File: config.mk
export PLATFORM = ihp-sg13g2
export DESIGN_NAME = mul_div_ctrl
export DESIGN_NICKNAME = d
export VERILOG_FILES = /design/src/rtl/mul_div_ctrl.sv
export SDC_FILE = /design/constraint.sdc
export NUM_CORES = 1
export LEC_CHECK = 0
export BUFFER_PORTS_ARGS = -buffer_cell sg13g2_buf_4
export CORE_AREA = 22 22 242 464
export CTS_CLUSTER_DIAMETER = 200
export CTS_CLUSTER_SIZE = 5
export DETAILED_ROUTE_END_ITERATION = 6
export DIE_AREA = 0 0 264 486
export PLACE_DENSITY = 0.48
export SKIP_CTS_REPAIR_TIMING = 1
export SKIP_LAST_GASP = 1
export SLEW_MARGIN = 20
export SYNTH_ARGS = -nofsm -noshare
export SYNTH_HDL_FRONTEND = slang
export SYNTH_SLANG_ARGS = --single-unit
File: constraint.sdc
create_clock -name clk -period 3.26 [get_ports clk]
set_input_delay 0.326 -clock clk [delete_from_list [all_inputs] [get_ports clk]]
set_output_delay 0.326 -clock clk [all_outputs]
set_load 0.005 [all_outputs]
File: src/rtl/mul_div_ctrl.sv
// Iterative HI/LO multiply/divide unit.
// MULT/MULTU use 32 shift-add steps and DIV/DIVU use 32 restoring divide steps,
// both on operand magnitudes. A FIX cycle then applies the sign and commits HI/LO.
// MTHI/MTLO write HI/LO directly from IDLE. cancel aborts the operation in flight
// without touching HI/LO.
module mul_div_ctrl #(
  parameter int WIDTH = 32
) (
  input  logic             clk,
  input  logic             reset,
  input  logic             start,
  input  logic [2:0]       op,
  input  logic [WIDTH-1:0] opA,
  input  logic [WIDTH-1:0] opB,
  input  logic             cancel,
  output logic             busy,
  output logic             done,
  output logic [WIDTH-1:0] hi,
  output logic [WIDTH-1:0] lo
);

  localparam int                 CNT_W    = 5;
  localparam logic [CNT_W-1:0]   CNT_LAST = CNT_W'(WIDTH - 1);
  localparam logic [CNT_W-1:0]   CNT_ONE  = CNT_W'(1);
  localparam logic [WIDTH-1:0]   ONE_W    = WIDTH'(1);
  localparam logic [2*WIDTH-1:0] ONE_2W   = (2*WIDTH)'(1);

  typedef enum logic [2:0] {
    OP_NOP   = 3'd0,
    OP_MULT  = 3'd1,
    OP_MULTU = 3'd2,
    OP_DIV   = 3'd3,
    OP_DIVU  = 3'd4,
    OP_MTHI  = 3'd5,
    OP_MTLO  = 3'd6,
    OP_RSVD  = 3'd7
  } op_e;

  typedef enum logic [1:0] {
    S_IDLE = 2'd0,
    S_CALC = 2'd1,
    S_FIX  = 2'd2
  } state_e;

  state_e state_q, state_d;

  // Iteration state.
  // For multiply, rem holds the upper accumulator and quo the multiplier being
  // shifted out. For divide, rem holds the partial remainder and quo collects
  // quotient bits.
  logic [CNT_W-1:0] cnt_q,     cnt_d;
  logic [WIDTH-1:0] rem_q,     rem_d;
  logic [WIDTH-1:0] quo_q,     quo_d;
  logic [WIDTH-1:0] opb_q,     opb_d;      // multiplicand or divisor magnitude
  logic             is_div_q,  is_div_d;
  logic             neg_q,     neg_d;      // negate product / quotient
  logic             rem_neg_q, rem_neg_d;  // remainder takes the dividend sign
  logic             div0_q,    div0_d;
  logic [WIDTH-1:0] hi_q,      hi_d;
  logic [WIDTH-1:0] lo_q,      lo_d;
  logic             done_q,    done_d;

  // Decoded request and control enables.
  logic is_mul_op, is_div_op, signed_op;
  logic accept, load_en, mthi_en, mtlo_en, step_en, commit_en;

  // Datapath intermediates.
  logic             a_neg, b_neg;
  logic [WIDTH-1:0] a_mag, b_mag;
  logic [WIDTH:0]   mul_sum;
  logic [WIDTH:0]   div_shift;
  logic             div_ge;
  logic [WIDTH-1:0] div_sub;
  logic [2*WIDTH-1:0] prod, prod_fix;
  logic [WIDTH-1:0] quo_fix, rem_fix;

  assign is_mul_op = (op == OP_MULT) || (op == OP_MULTU);
  assign is_div_op = (op == OP_DIV)  || (op == OP_DIVU);
  assign signed_op = (op == OP_MULT) || (op == OP_DIV);

  // State register.
  always_ff @(posedge clk or posedge reset) begin
    // NOTE: sequential state uses non-blocking assignments so every register
    // samples pre-edge values regardless of process ordering.
    if (reset) state_q <= S_IDLE;
    else       state_q <= state_d;
  end

  // Next-state logic: IDLE -> CALC (32 steps) -> FIX -> IDLE, cancel exits early.
  always_comb begin
    state_d = state_q;
    case (state_q)
      S_IDLE:  if (load_en) state_d = S_CALC;
      S_CALC: begin
        if (cancel)                 state_d = S_IDLE;
        else if (cnt_q == CNT_LAST) state_d = S_FIX;
      end
      S_FIX:   state_d = S_IDLE;
      default: state_d = S_IDLE;
    endcase
  end

  // FSM outputs: busy flag and the per-cycle datapath enables.
  always_comb begin
    accept    = (state_q == S_IDLE) && start && !cancel;
    busy      = (state_q != S_IDLE);
    load_en   = accept && (is_mul_op || is_div_op);
    mthi_en   = accept && (op == OP_MTHI);
    mtlo_en   = accept && (op == OP_MTLO);
    step_en   = (state_q == S_CALC) && !cancel;
    commit_en = (state_q == S_FIX) && !cancel;
  end

  // Datapath next-state: operand load, one iteration step, sign fix and commit.
  always_comb begin
    // NOTE: each target takes its hold value first, so no path through the
    // enables leaves a variable unassigned and infers a latch.
    cnt_d     = cnt_q;
    rem_d     = rem_q;
    quo_d     = quo_q;
    opb_d     = opb_q;
    is_div_d  = is_div_q;
    neg_d     = neg_q;
    rem_neg_d = rem_neg_q;
    div0_d    = div0_q;
    hi_d      = hi_q;
    lo_d      = lo_q;
    done_d    = commit_en;

    a_neg = signed_op && opA[WIDTH-1];
    b_neg = signed_op && opB[WIDTH-1];
    a_mag = a_neg ? (~opA + ONE_W) : opA;
    b_mag = b_neg ? (~opB + ONE_W) : opB;

    mul_sum   = {1'b0, rem_q} + (quo_q[0] ? {1'b0, opb_q} : '0);
    div_shift = {rem_q, quo_q[WIDTH-1]};
    div_ge    = (div_shift >= {1'b0, opb_q});
    // The true remainder always fits in WIDTH bits, so modular subtraction suffices.
    div_sub   = div_shift[WIDTH-1:0] - opb_q;

    prod     = {rem_q, quo_q};
    prod_fix = neg_q ? (~prod + ONE_2W) : prod;
    quo_fix  = div0_q ? '1 : (neg_q ? (~quo_q + ONE_W) : quo_q);
    rem_fix  = rem_neg_q ? (~rem_q + ONE_W) : rem_q;

    if (mthi_en) hi_d = opA;
    if (mtlo_en) lo_d = opA;

    if (load_en) begin
      cnt_d     = '0;
      rem_d     = '0;
      is_div_d  = is_div_op;
      neg_d     = a_neg ^ b_neg;
      rem_neg_d = a_neg;
      div0_d    = (opB == '0);
      if (is_div_op) begin
        quo_d = a_mag;
        opb_d = b_mag;
      end else begin
        quo_d = b_mag;
        opb_d = a_mag;
      end
    end

    if (step_en) begin
      cnt_d = cnt_q + CNT_ONE;
      if (is_div_q) begin
        rem_d = div_ge ? div_sub : div_shift[WIDTH-1:0];
        quo_d = {quo_q[WIDTH-2:0], div_ge};
      end else begin
        rem_d = mul_sum[WIDTH:1];
        quo_d = {mul_sum[0], quo_q[WIDTH-1:1]};
      end
    end

    if (commit_en) begin
      if (is_div_q) begin
        hi_d = rem_fix;
        lo_d = quo_fix;
      end else begin
        hi_d = prod_fix[2*WIDTH-1:WIDTH];
        lo_d = prod_fix[WIDTH-1:0];
      end
    end
  end

  // Datapath and architectural HI/LO registers.
  always_ff @(posedge clk or posedge reset) begin
    if (reset) begin
      cnt_q     <= '0;
      rem_q     <= '0;
      quo_q     <= '0;
      opb_q     <= '0;
      is_div_q  <= 1'b0;
      neg_q     <= 1'b0;
      rem_neg_q <= 1'b0;
      div0_q    <= 1'b0;
      hi_q      <= '0;
      lo_q      <= '0;
      done_q    <= 1'b0;
    end else begin
      cnt_q     <= cnt_d;
      rem_q     <= rem_d;
      quo_q     <= quo_d;
      opb_q     <= opb_d;
      is_div_q  <= is_div_d;
      neg_q     <= neg_d;
      rem_neg_q <= rem_neg_d;
      div0_q    <= div0_d;
      hi_q      <= hi_d;
      lo_q      <= lo_d;
      done_q    <= done_d;
    end
  end

  assign done = done_q;
  assign hi   = hi_q;
  assign lo   = lo_q;

endmodule

==> results.ini, run 1 <==
[synthesis]
synthTopCellsByCount=294 x o21ai_1, 265 x buf_1, 232 x nand2_1
ys_top_cells_by_area=dfrbpq_1 29%, o21ai_1 9.3%, xnor2_1 8.2%, buf_1 6.7%, nand2_1 5.9%
yosysTopAreaCell=dfrbpq_1
synth.distinct_cells=35
synth-seq-cells=172
synth_top_cell_area_share=0.293
synth_cells=2267
ys_dominant_reg_cell=dfrbpq_1
ys_warn_count=1
synth_nets=2338
seq_area_frac_synth=0.293
synth_area_mm2=0.0288
avgSynthCellArea_um2=12.7
yosysMostFrequentCell=o21ai_1

[final_layout]
drive_gt1_frac=0.0928
nNetsFinal=2496
postLayoutCellArea_mm2=0.0327
synthToLayoutAreaGrowth_pct=13.8
final_cells=2436

[setup_path]
startpoint_type=flip-flop
cp_cell_sequence=nor4_2, nand4_1, nor3_2, nand3b_1, nor4_2, nand3b_1, or4_1, or3_1, nor4_2, a21o_2, buf_2, and2_1, a21oi_1, xnor2_1, o21ai_1
cp.arrival_ns=3.16
crit_fanout=7
critical_path_class=flip-flop to flip-flop
reg2reg_depth=15
slowest_stage=nand4_1
end_kind=flip-flop
cp_common_cell=nor4_2
critPathLaunch=quo_q[1]
r2r-start=quo_q[1]
cpPeakStageDelay_ns=0.25
worst_ep_required_time_ns=3.44

[clock_tree]
path_clk_slew_ns=0.02
cts-htree-levels=5
clockRootBuffer=buf_16
cts_tree=built
cts_made_buffers=49
clock_latency_ns=0.31
cts.sinks=172
cts.path.max_buffers=3

[sta]
rsz0062_at_grt=no
setup_viol=0
hold_viol=0
setup-tns-final_ns=0
period_minus_slack_ns=2.98
slew_headroom=0.725
max_freq_mhz=336
drv_slew=0
worstMarginPinSlew_ns=0.689
period_share=0.914
drv_fanout=1
whs_ns=0.270
fin_worst_skew_ns=0.0146

[power_and_ir_drop]
clockPowerShare=0.261
leakage_nw=4130
p_total_mw=11.9
switching_power_mw=4.01
power.share.sequential=0.359
intPower_mw=7.84
power_density_mw_per_mm2=362
vdd_ir_drop_max_uv=5210
p_comb_frac=0.380
sw_frac_of_total=0.338

[placement]
post_dp_cell_area_mm2=0.0305
portBuffers=136
gp_congestion=0.517
dp_hpwl_mm=67.5
placed_cells=2374

[global_routing]
antenna_found_initial=0
grt_overflow=0
grt_pass1_wl_mm=121
grt_usage=0.0838
grt_pass1_vias=15800
grt_start_max_net_pins=17

[detailed_routing]
route.detailed.drc=0
drt_iter0_drc=1166
first_pass_iters=5
viasPerCell=6.69
route.vias.total=16300
wire_per_inst_um=33.7
postRouteAntennaNets=0
routed_wirelength_mm=82.2

[die]
ios=137
core-area_mm2=0.0964
dieArea_mm2=0.128
rows=116
die_w_um=264
start_util=0.299
die_h_um=486
tap-cell-count=0

[worst_hold_path]
worstHoldPathType=primary input to flip-flop
holdPathStages=3
worstHoldStart=opB[30]

[run_status]
outcome=finished, violations left
violations=fanout limit

[run]
maxCapViolCount=0

==> critical path: cells and delay by family (launching register included) <==
kind	cells	cell delay, ns
DFF	1	0.23
and+or+nand+nor	10	1.96
buffers and inverters	1	0.15
AOI/OAI and AO/OA	3	0.39
xor gates and xnor gates	1	0.13
==> worst paths after layout <==
check | end | slack, ns
min reg2reg | opb_q[16] | 0.29
max reg2reg | hi[25] | 0.28
max | hi[25] | 0.28
min | div0_q | 0.27
min in group asynchronous | opb_q[2] | 0.54
max in group asynchronous | is_div_q | 1.99
==> power by group through the flow <==
stage               Sequential, mW  Combinational, mW  Clock [mW]
detailed placement            4.28               4.48           0
floorplan                     3.83               3.57           0
CTS                           4.27               4.51        3.12
global placement              4.27               4.47           0
global route                  4.34               4.99        3.22
finish                        4.25               4.51        3.09
==> state kept, by name, indices dropped and copies added (netlist names) <==
register / cells
state_q: 2
is_div_q: 1
hi: 32
done: 1
rem_q: 32
div0_q: 1
cnt_q: 5
lo: 32
quo_q: 32
neg_q: 1
rem_neg_q: 1
opb_q: 32
==> cell type report <==
cell class | count | area, um2
inverters | 74 | 405
fillers | 6504 | 63700
clock inverters | 12 | 65.3
flip-flops and latches | 172 | 8430
repair buffers | 415 | 4100
multi-input cells | 1713 | 17500
clock buffers | 49 | 2220
diodes | 1 | 5.44
==> cells in the final DEF (no fill, tap or decap), types with 49 or more instances in the layout <==
| cell type | instances |
|---|---|
| buf_16 | 49 |
| xor2_1 | 74 |
| inv_1 | 85 |
| nand2_1 | 232 |
| a21oi_1 | 122 |
| o21ai_1 | 294 |
| a22oi_1 | 129 |
| mux2_1 | 72 |
| nand2b_1 | 73 |
| dfrbpq_1 | 172 |
| nor2_1 | 182 |
| xnor2_1 | 163 |
| buf_4 | 139 |
| buf_1 | 251 |
| and2_1 | 66 |
| nand3_1 | 50 |
==> metal layers <==
metal / track usage / vias up / wire length, um
Metal1: - / 8080 / -
Metal2: 0.230 / 7621 / 46100
Metal3: 0.114 / 597 / 31400
Metal4: 0.00435 / 9 / 4680
Metal5: 0 / - / 23
==> logic make-up (layout without fill, tap and decap cells) <==
kind of cell / count (synthesis) / count (layout) / synth area share
buffers and inverters: 382 / 550 / 0.0983
XOR/XNOR: 237 / 237 / 0.120
multiplexers: 72 / 72 / 0.0454
AO/OA/AOI/OAI: 588 / 588 / 0.200
AND/OR/NAND/NOR: 816 / 816 / 0.244
other: 0 / 1 / 0
flip-flops: 172 / 172 / 0.293
==> stage by stage <==
step | util | setup slack [ns]
6_report | 0.340 | 0.280
5_1_grt | 0.340 | 0.00526
4_1_cts | 0.340 | 0.215
3_5_place_dp | 0.316 | 0.204
3_3_place_gp | 0.316 | 0.218
2_1_floorplan | - | 0.748
(Power assumes the default switching activity.)
==> run 2: changes to the inputs <==
--- a/config.mk
+++ b/config.mk
@@ -7,10 +7,10 @@
 export LEC_CHECK = 0
 export BUFFER_PORTS_ARGS = -buffer_cell sg13g2_buf_4
-export CORE_AREA = 22 22 242 464
+export CORE_AREA = 22 22 185 350
 export CTS_CLUSTER_DIAMETER = 200
 export CTS_CLUSTER_SIZE = 5
 export DETAILED_ROUTE_END_ITERATION = 6
-export DIE_AREA = 0 0 264 486
-export PLACE_DENSITY = 0.48
+export DIE_AREA = 0 0 207 372
+export PLACE_DENSITY = 0.78
 export SKIP_CTS_REPAIR_TIMING = 1
 export SKIP_LAST_GASP = 1
==> constraint.sdc (replaced) <==
create_clock -name clk -period 3.26 [get_ports clk]
set_input_delay 0.326 -clock clk [delete_from_list [all_inputs] [get_ports clk]]
set_output_delay 0.326 -clock clk [all_outputs]
set_load 0.05 [all_outputs]
==> run 2 against run 1 <==
  * The run still ends with fanout limit unresolved
  * Wire length shrank 13%
  * Sequential share of layout area increased by 0.18 points
  * Count of clock-buffer cells in the layout unchanged
  * Die area is 40% lower
  * Critical path depth is the same
  * Final area shrank 0.68%
==> results.ini, run 2 (synthesis results as in run 1) <==
[detailed_routing]
wire_per_inst_um=29.8  ; was 33.7 um
viasPerCell=6.99  ; was 6.69
route.vias.total=16900  ; was 16,300
drt_iter0_drc=1445  ; was 1,166
route.detailed.drc=0  ; unchanged
postRouteAntennaNets=0  ; unchanged
first_pass_iters=5  ; unchanged
routed_wirelength_mm=71.7  ; was 82.2 mm

[final_layout]
final_cells=2411  ; was 2,436
antenna_cells=0  ; was 1
multiInputGateArea_mm2=0.0175  ; about the same
final_common_cell=o21ai_1  ; unchanged
final_cell_mix=294 x o21ai_1, 243 x buf_1, 232 x nand2_1  ; was 294 x o21ai_1, 251 x buf_1, 232 x nand2_1
drive_gt1_frac=0.0875  ; was 0.0928
nNetsFinal=2472  ; was 2,496
fill_cells=2844  ; was 6,504
regArea_mm2=0.00843  ; unchanged
synthToLayoutAreaGrowth_pct=13.0  ; was 13.8%

[sta]
fin_worst_skew_ns=0.0112  ; was 0.0146 ns
worstMarginPinSlew_ns=0.527  ; was 0.689 ns
period_share=0.930  ; was 0.914
period_minus_slack_ns=3.03  ; was 2.98 ns
slew_headroom=0.790  ; was 0.725
drv_fanout=1  ; unchanged
whs_ns=0.273  ; was 0.270 ns
max_freq_mhz=330  ; was 336 MHz
setup_ws_ns=0.227  ; was 0.280 ns
hold_viol=0  ; unchanged
drv_slew=0  ; unchanged
rsz0062_at_grt=no  ; unchanged
setup_viol=0  ; unchanged
setup-tns-final_ns=0  ; unchanged

[placement]
dp_hpwl_mm=57.8  ; was 67.5 mm
portBuffers=136  ; unchanged
placed_cells=2348  ; was 2,374
gp_congestion=0.555  ; was 0.517
place_ws_ns=0.259  ; was 0.204 ns

[global_routing]
grt_usage=0.122  ; was 0.0838
grt_start_max_net_pins=17  ; unchanged
antenna_found_initial=0  ; unchanged
grt_overflow=0  ; unchanged
grt_pass1_wl_mm=109  ; was 121 mm
grt_pass1_vias=15200  ; was 15,800

[run_status]
outcome=finished, violations left  ; unchanged
violations=fanout limit  ; unchanged

[power_and_ir_drop]
sw_frac_of_total=0.353  ; was 0.338
p_comb_frac=0.397  ; was 0.380
vdd_ir_drop_max_uv=5430  ; was 5210 uV
p_total_mw=12.1  ; was 11.9 mW
power_density_mw_per_mm2=372  ; was 362 mW/mm2
clockPowerShare=0.252  ; was 0.261
leakage_nw=1480  ; was 4130 nW
power.share.sequential=0.351  ; was 0.359
switching_power_mw=4.27  ; was 4.01 mW
intPower_mw=7.82  ; was 7.84 mW

[die]
die_h_um=372  ; was 486 um
ios=137  ; unchanged
rows=86  ; was 116
dieArea_mm2=0.0770  ; was 0.128 mm2
core-area_mm2=0.0529  ; was 0.0964 mm2
tap-cell-count=0  ; unchanged
die_w_um=207  ; was 264 um
start_util=0.544  ; was 0.299

[setup_path]
startpoint_type=flip-flop  ; unchanged
crit_fanout=8  ; was 7
worst_ep_required_time_ns=3.42  ; was 3.44 ns
critical_path_class=flip-flop to flip-flop  ; unchanged
end_kind=flip-flop  ; unchanged
cp.arrival_ns=3.19  ; was 3.16 ns

[clock_tree]
cts.path.max_buffers=3  ; unchanged
cts_made_buffers=49  ; unchanged
cts.sinks=172  ; unchanged
clockRootBuffer=buf_16  ; unchanged
cts-htree-levels=5  ; unchanged
path_clk_slew_ns=0.02  ; about the same
cts_tree=built  ; unchanged
clock_latency_ns=0.30  ; was 0.31 ns

[run]
maxCapViolCount=0  ; unchanged

[worst_hold_path]
worstHoldPathType=primary input to flip-flop  ; unchanged

-- run 2: changes by cell type in the layout (fill, tap and decap cells not counted), sizes merged --
cell       delta
buf          -24
antennanp     -1
-- run 2: area by class of cell --
class | instances | share of cell area
clock inverter | 12 | 0.00201
clock buffer | 49 | 0.0683
inverter | 74 | 0.0124
multi-input combinational | 1713 | 0.539
timing repair buffer | 391 | 0.119
sequential | 172 | 0.259
-- run 2: routing by layer --
metal,track usage,share of wire,routed length (um),up-vias
Metal1,-,-,-,8029
Metal2,0.335,0.52,37300,7706
Metal3,0.162,0.38,27000,1110
Metal4,0.0118,0.10,7370,10
Metal5,0,0.00040,29,-
-- run 2: power groups by stage --
stage	clock (mW)	combinational, mW	sequential (mW)
3_5_place_dp	0	4.66	4.24
3_3_place_gp	0	4.57	4.23
6_report	3.05	4.81	4.24
5_1_grt	3.15	5.19	4.31
2_1_floorplan	0	3.57	4.16
4_1_cts	3.04	4.73	4.23
-- run 2: worst paths after layout --
path / slack, ns / startpoint / to / cells past startpoint
max in group asynchronous: 2.01 / reset / lo[29] / 6
max: 0.23 / quo_q[1] / hi[5] / 15
min in group asynchronous: 0.34 / reset / quo_q[8] / 2
max reg2reg: 0.23 / quo_q[1] / hi[5] / 15
min reg2reg: 0.30 / rem_neg_q / rem_neg_q / 2
min: 0.27 / opB[0] / opb_q[0] / 3
-- run 2: critical path, cell delays in order (launching register included) --
cell and delay (ns):
dfrbpq_1 0.25, nor4_2 0.19, nand4_1 0.13, buf_2 0.13, nor3_2 0.12, nand3b_1 0.23
nor4_2 0.23, nand3b_1 0.21, or4_1 0.23, or3_1 0.17, nor4_2 0.18, a21o_2 0.22
buf_1 0.22, a21oi_1 0.12, xnor2_1 0.12, o21ai_1 0.11
-- run 2: stage by stage --
stage                     utilization  cell area [um2]
final                           0.615            32500
after global routing            0.615            32500
after CTS                       0.614            32500
after detailed placement        0.571            30200
after global placement          0.571            30200
after floorplan                     -            28800
==> run 3: changes to the inputs <==
Settings changed: CAP_MARGIN set to 25.
Clock period 3.26 ns to 2.5 ns, I/O delays scaled along.
==> run 3 against run 2 <==
  * The run ends with fanout limit, setup timing unresolved
  * Die area unchanged
  * Count of clock-buffer cells in the layout stayed put
  * Clock skew increased by 0.0082 ns
  * Hold slack worse by 0.062 ns
  * Combinational power up 55%
  * Via count is 8.6% higher
  * First-iteration DRC count up 18%
  * Power rose by 40%
  * Critical endpoint is now hi[27]
==> results.ini, run 3 (synthesis results as in run 1) <==
[setup_path]
cp.arrival_ns=2.73  ; was 3.19 ns
worstReg2RegEnd=hi[27]  ; was hi[5]
cp_cell_sequence=nor4_2, nand4_1, buf_2, nor3_2, nand3b_1, nor4_2, nand3b_1, buf_4, or4_1, or3_1, nor4_2, buf_1, a21oi_2, buf_8, buf_1, a21oi_2, xnor2_1, o21ai_1  ; was nor4_2, nand4_1, buf_2, nor3_2, nand3b_1, nor4_2, nand3b_1, or4_1, or3_1, nor4_2, a21o_2, buf_1, a21oi_1, xnor2_1, o21ai_1
end_kind=flip-flop  ; unchanged
cp-endpoint=hi[27]  ; was hi[5]
cp_common_cell=nor4_2  ; unchanged
critical_path_class=flip-flop to flip-flop  ; unchanged
crit_fanout=4  ; was 8
crit_buf_inv=5  ; was 2
reg2reg_depth=18  ; was 15
cpLargestDelayFamily=simple AND/OR/NAND/NOR gates  ; unchanged
cpPeakStageDelay_ns=0.19  ; was 0.25 ns
startpoint_type=flip-flop  ; unchanged
rrSetupSlack_ns=-0.07  ; was 0.23 ns
cp.depth=18  ; was 15
worst_ep_required_time_ns=2.67  ; was 3.42 ns
critPathLaunch=quo_q[1]  ; unchanged
r2r-start=quo_q[1]  ; unchanged
slowest_stage=dfrbpq_2  ; was dfrbpq_1

[detailed_routing]
wl_metal3_mm=28.1  ; was 27.0 mm
top_layer=Metal5  ; unchanged
first_pass_iters=5  ; unchanged
postRouteAntennaNets=0  ; unchanged
route.metal4.wl_mm=11.2  ; was 7.37 mm
wl_metal2_mm=38.6  ; was 37.3 mm
drt_iter0_drc=1710  ; was 1,445
viasPerCell=6.94  ; was 6.99
route.detailed.drc=0  ; unchanged
wire_per_inst_um=29.5  ; was 29.8 um
routed_wirelength_mm=77.9  ; was 71.7 mm
route.vias.total=18300  ; was 16,900

[final_layout]
final_cell_mix=400 x buf_1, 294 x o21ai_1, 228 x nand2_1  ; was 294 x o21ai_1, 243 x buf_1, 232 x nand2_1
antenna_cells=0  ; unchanged
final_common_cell=buf_1  ; was o21ai_1
synthToLayoutAreaGrowth_pct=22.2  ; was 13.0%
multiInputGateArea_mm2=0.0178  ; was 0.0175 mm2
nNetsFinal=2699  ; was 2,472
fill_cells=2598  ; was 2,844
drive_gt1_frac=0.135  ; was 0.0875
regArea_mm2=0.00846  ; was 0.00843 mm2

[die]
dieArea_mm2=0.0770  ; unchanged
die_w_um=207  ; unchanged
core-area_mm2=0.0529  ; unchanged
tap-cell-count=0  ; unchanged
start_util=0.544  ; unchanged
rows=86  ; unchanged
ios=137  ; unchanged
die_h_um=372  ; unchanged

[power_and_ir_drop]
leakage_nw=1370  ; was 1480 nW
power.share.sequential=0.325  ; was 0.351
vdd_ir_drop_max_uv=12800  ; was 5430 uV
p_comb_frac=0.440  ; was 0.397
clockPowerShare=0.235  ; was 0.252
switching_power_mw=6.02  ; was 4.27 mW
sw_frac_of_total=0.356  ; was 0.353
power_density_mw_per_mm2=481  ; was 372 mW/mm2
intPower_mw=10.9  ; was 7.82 mW

[sta]
setup-tns-final_ns=-0.496  ; was 0 ns
period_share=1.03  ; was 0.930
hold_viol=0  ; unchanged
rsz0062_at_grt=yes  ; was no
setup_viol=15  ; was 0
worstMarginPinSlew_ns=0.531  ; was 0.527 ns
drv_fanout=1  ; unchanged
fin_worst_skew_ns=0.0194  ; was 0.0112 ns
max_freq_mhz=390  ; was 330 MHz
slew_headroom=0.788  ; was 0.790
setup_ws_ns=-0.0655  ; was 0.227 ns
drv_slew=0  ; unchanged
whs_ns=0.211  ; was 0.273 ns
period_minus_slack_ns=2.57  ; was 3.03 ns

[clock_tree]
clock_latency_ns=0.31  ; was 0.30 ns
cts.path.max_buffers=3  ; unchanged
path_clk_slew_ns=0.02  ; about the same
cts-htree-levels=5  ; unchanged
cts_made_buffers=49  ; unchanged
clockRootBuffer=buf_16  ; unchanged
cts.sinks=172  ; unchanged
cts_tree=built  ; unchanged

[run]
maxCapViolCount=0  ; unchanged

[placement]
dp_hpwl_mm=61.8  ; was 57.8 mm
gp_congestion=0.554  ; was 0.555
portBuffers=136  ; unchanged

[global_routing]
antenna_found_initial=0  ; unchanged
grt_overflow=0  ; unchanged
grt_pass1_vias=16400  ; was 15,200
grt_usage=0.132  ; was 0.122
grt_pass1_wl_mm=116  ; was 109 mm
grt_start_max_net_pins=17  ; unchanged

[worst_hold_path]
worstHoldPathType=primary input to async pin  ; was primary input to flip-flop

[run_status]
outcome=finished, violations left  ; unchanged
violations=fanout limit, setup timing  ; was fanout limit

==> run 3: changes by cell type in the layout (fill, tap and decap cells not counted), moves of 7 or more <==
cell      previous run  this run
nor2_1             182       164
buf_1              243       400
dfrbpq_1           172       154
nor3_2               3        10
a21oi_2              0        17
nor4_2               7        14
buf_8                1        22
nor2_2               0        18
nor3_1              45        38
nor4_1              15         8
dfrbpq_2             0        18
a21oi_1            122       105
buf_2                9        46
buf_4              138       145
==> run 3: power groups by stage <==
stage	clock network, mW	registers [mW]	logic (mW)
global route	4.11	5.58	8.00
global placement	0	5.46	6.54
floorplan	0	5.42	4.65
CTS	3.97	5.46	6.80
detailed placement	0	5.47	6.69
finish	3.98	5.50	7.45
==> run 3: final cells by class <==
class / count / area share
Clock inverter: 12 / 0.00186
Timing Repair Buffer: 618 / 0.175
Sequential cell: 172 / 0.241
Clock buffer: 49 / 0.0632
Multi-Input combinational cell: 1713 / 0.507
Inverter: 74 / 0.0116
==> run 3: how the worst min path moves through the flow <==
stage / slack (ns) / endpoint / depth (start not counted)
global placement: 0.29 / rem_neg_q / 2
floorplan: 0.27 / rem_neg_q / 2
CTS: 0.17 / quo_q[4] / 2
finish: 0.21 / quo_q[4] / 2
global route: 0.16 / lo[27] / 3
detailed placement: 0.30 / rem_neg_q / 2
==> run 3: per-layer routing <==
layer   track usage  up-vias
Metal5            0        -
Metal4       0.0216       19
Metal3        0.166     1416
Metal2        0.362     8369
Metal1            -     8498
==> run 3: metrics by stage <==
stage                     area (um2)  utilization  cells  power [mW]  setup slack [ns]
after floorplan                28800            -   2267        10.1           0.00601
after global placement         31900        0.603   2546        12.0            -0.188
after detailed placement       31900        0.603   2546        12.2            -0.245
after CTS                      34200        0.647   2607        16.2            -0.255
after global routing           35200        0.665   2638        17.7            -0.257
final                          35200        0.665   2638        16.9           -0.0655
